===== config.mk =====
export PLATFORM = ihp-sg13g2
export DESIGN_NAME = ram_arbiter
export DESIGN_NICKNAME = d
export VERILOG_FILES = /design/src/rtl/ram_arbiter_pkg.sv /design/src/rtl/ram_arbiter_rr_arb2.sv /design/src/rtl/ram_arbiter.sv
export SDC_FILE = /design/constraint.sdc
export NUM_CORES = 1
export LEC_CHECK = 0
export BUFFER_PORTS_ARGS = -buffer_cell sg13g2_buf_2
export CAP_MARGIN = 25
export CORE_ASPECT_RATIO = 1.5
export CORE_MARGIN = 20
export CORE_UTILIZATION = 50
export DETAILED_ROUTE_END_ITERATION = 12
export PLACE_DENSITY = 0.88
export REMOVE_ABC_BUFFERS = 1
export SYNTH_ARGS = -nofsm -noshare
export SYNTH_HDL_FRONTEND = slang
export SYNTH_HIERARCHICAL = 1
export SYNTH_SLANG_ARGS = --single-unit

===== constraint.sdc =====
create_clock -name clk -period 2.5 [get_ports clk]
set_input_delay 0.125 -clock clk [delete_from_list [all_inputs] [get_ports clk]]
set_output_delay 0.125 -clock clk [all_outputs]
set_load 0.05 [all_outputs]

===== src/rtl/ram_arbiter_pkg.sv =====
// Shared types for the two-port RAM arbiter.
package ram_arbiter_pkg;

   typedef enum logic [1:0] {
      IDLE  = 2'd0,
      ISSUE = 2'd1,
      WAIT  = 2'd2,
      DONE  = 2'd3
   } state_t;

   localparam int CNT_W = 8;

endpackage


===== src/rtl/ram_arbiter_rr_arb2.sv =====
// Two-input round-robin selector; ptr names the preferred port.
module rr_arb2 (
   input  logic req0,
   input  logic req1,
   input  logic ptr,
   output logic grant,
   output logic valid
);

   assign valid = req0 | req1;
   assign grant = (req0 & req1) ? ptr : req1;

endmodule


===== src/rtl/ram_arbiter.sv =====
// Shares one single-port byte RAM between instruction fetch (port 0)
// and CPU load/store (port 1) with a round-robin grant.
module ram_arbiter
   import ram_arbiter_pkg::*;
#(
   parameter int size_addr = 8,
   parameter int timeout   = 4
) (
   input  logic                 clk,
   input  logic                 reset,
   input  logic                 req0,
   input  logic                 we0,
   input  logic [size_addr-1:0] addr0,
   input  logic [7:0]           wdata0,
   output logic                 done0,
   output logic                 err0,
   input  logic                 req1,
   input  logic                 we1,
   input  logic [size_addr-1:0] addr1,
   input  logic [7:0]           wdata1,
   output logic                 done1,
   output logic                 err1,
   output logic [7:0]           rdata,
   output logic                 busy,
   output logic                 mem_read,
   output logic                 mem_write,
   output logic [size_addr-1:0] mem_addr,
   output logic [7:0]           mem_wdata,
   input  logic                 mem_ready_r,
   input  logic                 mem_ready_w,
   input  logic [7:0]           mem_rdata
);

   localparam logic [CNT_W-1:0] TO = CNT_W'(timeout);

   state_t               state;
   logic                 pointer;
   logic                 owner;
   logic                 we_lat;
   logic [CNT_W-1:0]     cnt;
   logic [CNT_W-1:0]     cnt_nxt;
   logic                 gnt;
   logic                 gnt_valid;
   logic                 ready;
   logic                 we_sel;
   logic [size_addr-1:0] addr_sel;
   logic [7:0]           wdata_sel;

   rr_arb2 u_rr (
      .req0  (req0),
      .req1  (req1),
      .ptr   (pointer),
      .grant (gnt),
      .valid (gnt_valid)
   );

   assign we_sel    = gnt ? we1 : we0;
   assign addr_sel  = gnt ? addr1 : addr0;
   assign wdata_sel = gnt ? wdata1 : wdata0;
   assign ready     = we_lat ? mem_ready_w : mem_ready_r;
   assign cnt_nxt   = cnt + CNT_W'(1);
   assign busy      = (state != IDLE);

   always_ff @(posedge clk) begin
      if (reset) begin
         state     <= IDLE;
         pointer   <= 1'b0;
         owner     <= 1'b0;
         we_lat    <= 1'b0;
         cnt       <= '0;
         done0     <= 1'b0;
         done1     <= 1'b0;
         err0      <= 1'b0;
         err1      <= 1'b0;
         rdata     <= 8'h00;
         mem_read  <= 1'b0;
         mem_write <= 1'b0;
         mem_addr  <= '0;
         mem_wdata <= 8'h00;
      end else begin
         unique case (state)
            IDLE: begin
               if (gnt_valid) begin
                  owner     <= gnt;
                  we_lat    <= we_sel;
                  mem_addr  <= addr_sel;
                  mem_wdata <= wdata_sel;
                  mem_read  <= ~we_sel;
                  mem_write <= we_sel;
                  state     <= ISSUE;
               end
            end
            ISSUE: begin
               mem_read  <= 1'b0;
               mem_write <= 1'b0;
               cnt       <= '0;
               state     <= WAIT;
            end
            WAIT: begin
               // Success and timeout both land in DONE; only err differs.
               if (ready || cnt_nxt == TO) begin
                  if (ready && !we_lat)
                     rdata <= mem_rdata;
                  done0   <= ~owner;
                  done1   <= owner;
                  err0    <= ~owner & ~ready;
                  err1    <= owner & ~ready;
                  pointer <= ~owner;
                  state   <= DONE;
               end else begin
                  cnt <= cnt_nxt;
               end
            end
            DONE: begin
               done0 <= 1'b0;
               done1 <= 1'b0;
               err0  <= 1'b0;
               err1  <= 1'b0;
               state <= IDLE;
            end
         endcase
      end
   end

endmodule

---- Word-level counts from Yosys, hierarchy flattened ----
Index checks and enable logic that the tools add are counted.
storage, ports and cells
  bits in registers ....................... 43
cells by class
  bitwise gates (word level) .............. 7
  mux-type cells .......................... 22
  $add $sub $neg .......................... 1
  eq/ne operators ......................... 7
  reductions and logical operators ........ 15
operators by type and width
  operator             number
  $mux 8               3
  $pmux 8 s2           1
  $pmux 1 s2           6
  $reduce_and 2->1     6
  $mux 1               9
  $add 8x1->8 const B  1
  $eq 8x3->1 const B   1
  $pmux 2 s4           1
  $reduce_bool 2->1    4
  $ne 2x2->1 const B   3
  $eq 2x2->1 const B   2
  $mux 2               2
  $and 1x1->1          3
  $not 1->1            3
  $reduce_and 3->1     1
  $eq 2x1->1 const B   1
  $logic_not 2->1      1
  $logic_and 1x1->1    1
  $logic_not 1->1      1
  $logic_or 1x1->1     1
  $or 1x1->1           1

---- Longest topological paths before layout ----
Gate-level depths: netlist of run 1.
  depth in word-level cells ............... 6
  gate-level depth with buffers ........... 9
  mapped depth without buffers ............ 7

---- Cells and area by module ----
Netlist of run 1, hierarchy kept.
modules (own cells, without submodules)
  module       area an instance (um2)  cells each  seq. area each (um2)  instances
  ram_arbiter  4134.8                  274         2106.5                1
  rr_arb2      27.2                    3           0.0                   1

---- Worst setup path after synthesis of run 1 ----
Ideal clock, no wire load.
  path kind ............................... reg-to-reg
  start point ............................. register cnt[4]
  end point ............................... register cnt[1]
  setup slack ............................. 1426 ps
  cell stages (with the launch flop) ...... 6
  data required time ...................... 2362 ps
  period minus slack after synthesis ...... 1074 ps
  arrival ................................. 936 ps
  buffers on the path ..................... 0
  cells stage by stage .................... dfrbpq_1 -> or4_1 -> nor4_2 -> nand2b_1 -> o21ai_1 -> a221oi_1
between the ends
  longest elaborated chain between the ends .. 5
ends and longest elaborated chain
  element                            RTL line            text
  start, declared                    ram_arbiter.sv:40   logic [CNT_W-1:0] cnt;
  start signal, assigned             ram_arbiter.sv:111  cnt <= cnt_nxt;
  $add 8x1->8                        ram_arbiter.sv:61   assign cnt_nxt = cnt + CNT_W'(1);
  $eq 8x3->1                         ram_arbiter.sv:101  if (ready || cnt_nxt == TO) begin
  $logic_or 1x1->1                   ram_arbiter.sv:101
  $ne 2x2->1 (no source line)        --
  $reduce_and 2->1 (no source line)  --
Every way passes these cells.
A chain may end at the register's enable or synchronous reset.

---- Worst setup path after layout of run 1 ----
  start point ............................. register state[0]
  end point ............................... register rdata[1]
between the ends
  longest elaborated chain between the ends .. 2
ends and longest elaborated chain
  element                            RTL line            text
  start, declared                    ram_arbiter.sv:36   state_t state;
  start signal, assigned             ram_arbiter.sv:66   state <= IDLE;
  start signal, assigned             ram_arbiter.sv:90   state <= ISSUE;
  start signal, assigned             ram_arbiter.sv:97   state <= WAIT;
  $eq 2x2->1                         ram_arbiter.sv:81   unique case (state)
  $reduce_and 3->1 (no source line)  --
  end signal, assigned               ram_arbiter.sv:103  rdata <= mem_rdata;
  end, declared                      ram_arbiter.sv:23   output logic [7:0] rdata,
Every way passes these cells.

==> results of run 1 <==
-- worst reg2reg max path: cells and delay by family (launching register included) --
family	cells	stage delay (ns)
simple gates	3	0.56
buf+inv	2	0.29
flops	1	0.24
compound gates	1	0.09
-- report_power, final --
group          total [mW]  internal [mW]  switching (mW)
Clock               0.295          0.138           0.157
Combinational       0.275         0.0915           0.184
Sequential           1.01          0.991          0.0212
-- stage by stage --
step                      hold slack [ns]    util
after floorplan                    0.1777       -
after global placement             0.2855  0.6616
after detailed placement           0.2901  0.6616
after CTS                         0.06899  0.6818
after global routing              0.05671  0.6818
final                             0.07339  0.6818
-- synthesized netlist by cell type (all sizes together), types with 4 or more instances --
| library cell | instances |
|---|---|
| nor2b | 18 |
| inv | 8 |
| or2 | 4 |
| nor4 | 6 |
| nand3 | 4 |
| nand2b | 7 |
| buf | 18 |
| a22oi | 6 |
| dfrbpq | 43 |
| nor3 | 8 |
| nor2 | 33 |
| nand2 | 43 |
| o21ai | 27 |
| a21oi | 37 |
-- metal layers --
layer / wire length (um) / share of wire / vias to the layer above / GRT usage
Metal4: 345 / 0.039 / 0 / 0
Metal3: 3446 / 0.39 / 72 / 0.1022
Metal1: - / - / 1196 / -
Metal5: 0 / 0 / - / 0
Metal2: 5052 / 0.57 / 938 / 0.1924
-- sequential cells by signal (all words and copies together) (netlist names) --
name       flops
cnt            8
done0          1
done1          1
err0           1
err1           1
mem_addr       8
mem_read       1
mem_wdata      8
mem_write      1
owner          1
pointer        1
rdata          8
state          2
we_lat         1
-- path summary, 6_finish.rpt --
path | endpoint | slack [ns] | cells past startpoint
setup reg to reg | rdata[1] | 1.19 | 6
setup / recovery | rdata[1] | 1.19 | 6
hold reg to reg | rdata[3] | 0.30 | 2
hold / removal | mem_wdata[7] | 0.07 | 2
-- final cells by class --
cell class	count	area, um2
Clock inverter	5	27.22
Fill cell	426	2489
Sequential cell	43	2107
Multi-Input combinational cell	207	1854
Inverter	8	43.55
Clock buffer	9	130.6
Tie cell	43	312.1
Timing Repair Buffer	99	860.0
-- cells by family after synthesis --
group / after synthesis / share of synthesized area
AO/OA/AOI/OAI: 71 / 0.1586
other: 1 / 0.001744
flip-flops: 43 / 0.5061
AND/OR/NAND/NOR: 133 / 0.2738
multiplexers: 3 / 0.01308
buffers and inverters: 26 / 0.04665
==> run metrics, run 1 <==
Leak 174.6 nW; Setup Fix Bufs, Post-CTS 0; H-tree Lvls 3; Max-slew headroom 0.8791; CP Cell Sequence buf_1 -> inv_1 -> nand2_1 -> nor3_2 -> nand2_1 -> a21oi_1; critical path required time 2.59 ns; critical path startpoint state[0]; Routed WL 8.844 mm; synthesized instance count 277; die area 17370 um2; Resized Gates After CTS 0; via/cell ratio 5.329; n_diodes 0; share of layout cells above drive strength 1 0.2198; Final GP Congestion 0.5545; DRC viols 0; Crit-path slowest cell nor3_2; type of the most critical hold path input port to flop; DIE HEIGHT 151.7 um; most common cell after layout, fill and taps aside buf_2; initial core utilization 0.5320; post-DP HPWL 7.235 mm; setup TNS 0 ns; FMAX 762.9 MHz; die width 114.5 um; largest net degree at the start of global routing 9; Synth top area share 0.5061; CP max stage delay 0.27 ns; DRT antenna net count 0; Crit Path Category flop to flop; Avg Inst Size Synth 15.03 um2; sequential fraction of the synthesis area 0.5061; n_taps 0; placed inst area 5176 um2; # rows 28; outcome completed; Area contributors post-synth dfrbpq_1 (51%), a21oi_1 (8.1%), nand2_1 (7.5%); I/O pin total 79; total congestion overflow 0; Main synth FF type dfrbpq_1; Root Buffer buf_4; Synth area leader dfrbpq_1; pwr/cell area 296.7 nW/um2; routed vias 2206; Area Growth Syn to Fin 28.16%; Placed Cells 400; Worst Path Buf+Inv 2; Reg clk slew, reported paths 0.04 ns; Port-buffer cells 78; # Max-Cap Violations 0; WL/cell 21.36 um; Worst setup SP type flop; RSZ-0062 raised after global routing false; Critical Path AT 1.40 ns; vias in the first global route 2094; period utilization 0.5243; first-pass detailed-route iteration total 4; Clock Latency Late Sink 0.22 ns; maximum clock path buffer count 2; Tot Pwr 1.583 mW; TritonCTS clock tree built; crit-path most repeated cell nand2_1; Setup WS pre-CTS 1.187 ns; Core Area 7824 um2; fin. max-slew vios 0; Worst Clk Skew 0.004379 ns; clk sinks 43; endpoints failing setup 0; Finished Cell Area 5334 um2; Post-Synthesis Cell Area 4162 um2; Crit Reg-Reg Startpoint state[0]; crit end category flop; max-fanout violation count 0; All-Layer GR Usage 0.07156; Largest delay share family, worst path simple AND/OR/NAND/NOR gates; Net count, final 459; cts hold-fix bufs 0; Initial DRC Count 149; initial antenna violation count 0; cts bufs inserted 9; first-pass GRT wire length 13.60 mm; worst hold start reset; Final Critical Period 1.311 ns; post-route setup slack 1.189 ns; Worst-Margin Slew 0.3031 ns; Hold Fails Final Rpt 0; final std cells w/o fill 414; Critical Path Fanout Max 8; YS warnings 4; most frequent cells in the layout buf_2 (78), nand2_1 (43), dfrbpq_1 (43), tiehi (43), a21oi_1 (37); Worst VDD drop 0.002770 V; Synth cell types 29; Yosys reg bits 43
Power figures use the tool's default switching activity.
==> run 2, diff against run 1 <==
--- a/config.mk
+++ b/config.mk
@@ -9,9 +9,9 @@
 export CAP_MARGIN = 25
 export CORE_ASPECT_RATIO = 1.5
 export CORE_MARGIN = 20
-export CORE_UTILIZATION = 50
+export CORE_UTILIZATION = 47
 export DETAILED_ROUTE_END_ITERATION = 12
-export PLACE_DENSITY = 0.88
+export PLACE_DENSITY = 0.87
 export REMOVE_ABC_BUFFERS = 1
 export SYNTH_ARGS = -nofsm -noshare
 export SYNTH_HDL_FRONTEND = slang
==> constraint.sdc (replaced) <==
create_clock -name clk -period 1.19 [get_ports clk]
set_input_delay 0.0595 -clock clk [delete_from_list [all_inputs] [get_ports clk]]
set_output_delay 0.0595 -clock clk [all_outputs]
set_load 0.05 [all_outputs]
==> run metrics, run 2 (same netlist as run 1, synthesis figures left out) <==
crit-path most repeated cell buf_2 (was nand2_1); pwr/cell area 597.0 nW/um2 (was 296.7 nW/um2); All-Layer GR Usage 0.07200 (was 0.07156); Hold Fails Final Rpt 0 (unchanged); Worst VDD drop 0.007150 V (was 0.002770 V); TritonCTS clock tree built (unchanged); Detail Route Metal4 WL 593 um (was 345 um); wl on Metal2 5.432 mm (was 5.052 mm); Crit-path slowest cell dfrbpq_1 (was nor3_2); I/O pin total 79 (unchanged); Clock Latency Late Sink 0.23 ns (was 0.22 ns); WL/cell 21.64 um (was 21.36 um); vias in the first global route 2195 (was 2094); Area Growth Syn to Fin 35.66% (was 28.16%); cts bufs inserted 9 (unchanged); hold_ws 0.02384 ns (was 0.07339 ns); CP Cell Sequence or4_1 -> nor4_2 -> buf_2 -> buf_2 -> nor4_1 -> mux2_1 -> nor2_1 (was buf_1 -> inv_1 -> nand2_1 -> nor3_2 -> nand2_1 -> a21oi_1); first-pass GRT wire length 14.24 mm (was 13.60 mm); Metal3 WL post-DR 3.389 mm (was 3.446 mm); Placed Cells 410 (was 400); total congestion overflow 0 (unchanged); routed vias 2259 (was 2206); final core utilization 0.6749 (was 0.6818); endpoints failing setup 0 (unchanged); largest net degree at the start of global routing 9 (unchanged); maximum clock path buffer count 2 (unchanged); Final Critical Period 1.127 ns (was 1.311 ns); Net count, final 481 (was 459); # rows 29 (was 28); Initial DRC Count 107 (was 149); most common cell after layout, fill and taps aside buf_2 (unchanged); initial core utilization 0.4975 (was 0.5320); FMAX 887.0 MHz (was 762.9 MHz); Routed WL 9.435 mm (was 8.844 mm); final std cells w/o fill 436 (was 414); initial antenna violation count 0 (unchanged); Port-buffer cells 78 (unchanged); Core Area 8366 um2 (was 7824 um2); outcome completed (unchanged); CP max stage delay 0.23 ns (was 0.27 ns); Worst setup SP type flop (unchanged); max layer used Metal5 (was Metal4); Reg clk slew, reported paths 0.05 ns (was 0.04 ns); critical path required time 1.30 ns (was 2.59 ns); DRT antenna net count 0 (unchanged); # Max-Cap Violations 0 (unchanged); n_taps 0 (unchanged); fin. max-slew vios 0 (unchanged); Tot Pwr 3.371 mW (was 1.583 mW); period utilization 0.9474 (was 0.5243); H-tree Lvls 3 (unchanged); via/cell ratio 5.181 (was 5.329); Worst-Margin Slew 0.1974 ns (was 0.3031 ns); Critical Path AT 1.23 ns (was 1.40 ns); Crit Path Category flop to flop (unchanged); n_diodes 0 (unchanged); Worst Clk Skew 0.003425 ns (was 0.004379 ns); die width 116.8 um (was 114.5 um); type of the most critical hold path input port to flop (unchanged); crit end category flop (unchanged); share of layout cells above drive strength 1 0.2408 (was 0.2198); Leak 198.3 nW (was 174.6 nW); Final GP Congestion 0.5626 (was 0.5545); Max-slew headroom 0.9213 (was 0.8791); DIE HEIGHT 155.3 um (was 151.7 um); first-pass detailed-route iteration total 4 (unchanged); Root Buffer buf_4 (unchanged); most frequent cells in the layout buf_2 (83), nand2_1 (43), dfrbpq_1 (43), tiehi (43), a21oi_1 (36) (was buf_2 (78), nand2_1 (43), dfrbpq_1 (43), tiehi (43), a21oi_1 (37)); post-DP HPWL 7.610 mm (was 7.235 mm); Critical Path Fanout Max 5 (was 8); clk sinks 43 (unchanged); max-fanout violation count 0 (unchanged); die area 18140 um2 (was 17370 um2); DRC viols 0 (unchanged)
run 2: power by group:
| part | internal, mW | switching [mW] | total, mW |
|---|---|---|---|
| clock | 0.291 | 0.329 | 0.619 |
| combinational | 0.226 | 0.399 | 0.625 |
| sequential | 2.08 | 0.0446 | 2.13 |
| total | 2.60 | 0.772 | 3.37 |
run 2: cell type report:
type / instances / area (um2)
Multi-Input combinational cell: 207 / 1878
Fill cell: 435 / 2720
Sequential cell: 43 / 2107
Inverter: 8 / 43.55
Tie cell: 43 / 312.1
Clock buffer: 9 / 130.6
Clock inverter: 5 / 27.22
Timing Repair Buffer: 121 / 1149
run 2: final timing paths:
check	start	endpoint	slack, ns	depth (start not counted)
worst max-delay path	cnt[5]	cnt[2]	0.06	7
worst min register to register	rdata[4]	rdata[4]	0.30	2
worst min-delay path	mem_rdata[5]	rdata[5]	0.02	3
worst max register to register	cnt[5]	cnt[2]	0.06	7
run 2: worst max-delay path: cells and delay by family (launching register included):
family | cells | cell delay [ns]
flops | 1 | 0.23
mux | 1 | 0.20
simple gates | 4 | 0.38
buf+inv | 2 | 0.20
run 2: per-stage QoR:
step / cell area [um2] / TNS [ns] / worst slack [ns]
2_1_floorplan: 4316 / -0.002875 / -0.002875
3_3_place_gp: 5289 / 0 / 0.06329
3_5_place_dp: 5289 / -0.06001 / -0.04145
4_1_cts: 5570 / 0 / 0.02692
5_1_grt: 5646 / -0.009958 / -0.009958
6_report: 5646 / 0 / 0.06255
run 2: timing repair:
item / 4_1_cts / 5_1_grt
resized for setup: 0 / 6
endpoints found under the hold margin: 7 / 1
hold buffers: 6 / 1
setup endpoints to repair: 4 / 20
setup buffers: 3 / 2
pin swaps: 1 / 2
cloned: 0 / 0
run 2: layer usage:
metal   vias to the layer above  global-route usage
Metal3                       97             0.09474
Metal4                        2            0.002375
Metal2                      917              0.2069
Metal1                     1243                   -
Metal5                        -                   0
==> run 3, diff against run 2 <==
--- a/config.mk
+++ b/config.mk
@@ -8,7 +8,7 @@
 export BUFFER_PORTS_ARGS = -buffer_cell sg13g2_buf_2
 export CAP_MARGIN = 25
 export CORE_ASPECT_RATIO = 1.5
-export CORE_MARGIN = 20
+export CORE_MARGIN = 25
 export CORE_UTILIZATION = 47
 export DETAILED_ROUTE_END_ITERATION = 12
 export PLACE_DENSITY = 0.87
==> run metrics, run 3 (same netlist as run 1, synthesis figures left out) <==
outcome completed (unchanged); Detail Route Metal4 WL 400 um (was 593 um); Core Area 8655 um2 (was 8366 um2); Reg clk slew, reported paths 0.05 ns (about the same); Port-buffer cells 78 (unchanged); n_taps 0 (unchanged); DRC viols 0 (unchanged); die width 126.8 um (was 116.8 um); Routed WL 9.665 mm (was 9.435 mm); # rows 30 (was 29); maximum clock path buffer count 2 (unchanged); final std cells w/o fill 440 (was 436); setup TNS 0 ns (unchanged); Worst Clk Skew 0.005303 ns (was 0.003425 ns); Final GP Congestion 0.5063 (was 0.5626); reg2reg end cnt[1] (was cnt[2]); Worst VDD drop 0.007100 V (was 0.007150 V); Area Growth Syn to Fin 36.31% (was 35.66%); initial antenna violation count 0 (unchanged); Net count, final 485 (was 481); n_diodes 0 (unchanged); max-fanout violation count 0 (unchanged); period utilization 0.9463 (was 0.9474); path depth of the worst reg2reg path 6 (was 7); All-Layer GR Usage 0.06436 (was 0.07200); share of layout cells above drive strength 1 0.2386 (was 0.2408); Final Critical Period 1.126 ns (was 1.127 ns); Worst setup SP type flop (unchanged); I/O pin total 79 (unchanged); critical path required time 1.28 ns (was 1.30 ns); total congestion overflow 0 (unchanged); Critical Path AT 1.21 ns (was 1.23 ns); first-pass detailed-route iteration total 4 (unchanged); Crit Path Category flop to flop (unchanged); most common cell after layout, fill and taps aside buf_2 (unchanged); Hold Fails Final Rpt 0 (unchanged); Root Buffer buf_4 (unchanged); hold_ws 0.1069 ns (was 0.02384 ns); Worst-Margin Slew 0.2000 ns (was 0.1974 ns); first-pass GRT wire length 14.62 mm (was 14.24 mm); Metal3 WL post-DR 3.640 mm (was 3.389 mm); wl on Metal2 5.624 mm (was 5.432 mm); Clock Latency Late Sink 0.23 ns (about the same); cts bufs inserted 9 (unchanged); pwr/cell area 595.3 nW/um2 (was 597.0 nW/um2); H-tree Lvls 3 (unchanged); WL/cell 21.97 um (was 21.64 um); vias in the first global route 2238 (was 2195); Initial DRC Count 156 (was 107); Placed Cells 412 (was 410); DRT antenna net count 0 (unchanged); initial core utilization 0.4809 (was 0.4975); clk sinks 43 (unchanged); critical path startpoint cnt[3] (was cnt[5]); Max-slew headroom 0.9202 (was 0.9213); die area 20960 um2 (was 18140 um2); crit end category flop (unchanged); post-DP HPWL 7.781 mm (was 7.610 mm); routed vias 2291 (was 2259); Crit Reg-Reg Startpoint cnt[3] (was cnt[5]); largest net degree at the start of global routing 9 (unchanged); type of the most critical hold path input port to flop (unchanged); Leak 219.0 nW (was 198.3 nW); endpoints failing setup 0 (unchanged); TritonCTS clock tree built (unchanged); Worst setup endpoint cnt[1] (was cnt[2]); FMAX 888.0 MHz (was 887.0 MHz); most frequent cells in the layout buf_2 (85), nand2_1 (43), dfrbpq_1 (43), tiehi (43), a21oi_1 (37) (was buf_2 (83), nand2_1 (43), dfrbpq_1 (43), tiehi (43), a21oi_1 (36)); Critical Path Fanout Max 3 (was 5); # Max-Cap Violations 0 (unchanged); DIE HEIGHT 165.3 um (was 155.3 um); fin. max-slew vios 0 (unchanged); R2R setup slack 0.06 ns (about the same); via/cell ratio 5.207 (was 5.181); final core utilization 0.6556 (was 0.6749)
run 3: cell types whose count changed in the layout (fill, tap and decap cells not counted), sizes merged:
cell / previous run / this run
dlygate4sd3: 7 / 9
buf: 123 / 125
run 3: power by group:
group          internal [mW]  switching (mW)  total [mW]
clock                  0.291           0.333       0.624
combinational          0.231           0.398       0.629
sequential              2.08          0.0429        2.12
run 3: final cells by class:
cell class	count	area (um2)
multi-input combinational	207	1863
fill	438	2981
inverter	8	43.55
clock inverter	5	27.22
clock buffer	9	130.6
sequential	43	2107
timing repair buffer	125	1190
tie	43	312.1
run 3: repair_timing:
action / in CTS / in global routing
resized for setup: 0 / 5
hold buffers: 7 / 2
setup endpoints to repair: 0 / 18
hold endpoints to repair: 7 / 2
setup buffers: 0 / 5
run 3: stage by stage:
step	setup slack (ns)	total power, mW	cell area, um2
after CTS	0.04252	3.385	5570
after detailed placement	0.06515	2.752	5298
after global placement	0.09931	2.736	5298
final	0.06387	3.377	5674
after floorplan	-0.002875	2.506	4316
after global routing	-0.03195	3.517	5674
run 3: how the worst min path moves through the flow:
| stage | startpoint | endpoint | cells after the start |
|---|---|---|---|
| 3_3_place_gp | mem_rdata[6] | rdata[6] | 3 |
| 5_1_grt | wdata1[6] | mem_wdata[6] | 5 |
| 6_report | addr1[6] | mem_addr[6] | 5 |
| 4_1_cts | mem_rdata[1] | rdata[1] | 3 |
| 2_1_floorplan | reset | cnt[0] | 1 |
| 3_5_place_dp | mem_rdata[2] | rdata[2] | 3 |
run 3: worst max-delay path, stage by stage, from the launching register on:
cell and delay, ns:
dfrbpq_1 0.18, or4_1 0.23, nor4_2 0.15, buf_2 0.13, nand2b_1 0.09, o21ai_1 0.08, a221oi_1 0.12
run 3: routing by layer:
metal	part of all wire	up-vias	GRT usage
Metal1	-	1253	-
Metal2	0.58	972	0.1798
Metal3	0.38	66	0.08735
Metal4	0.041	0	0.002270
Metal5	0	-	0
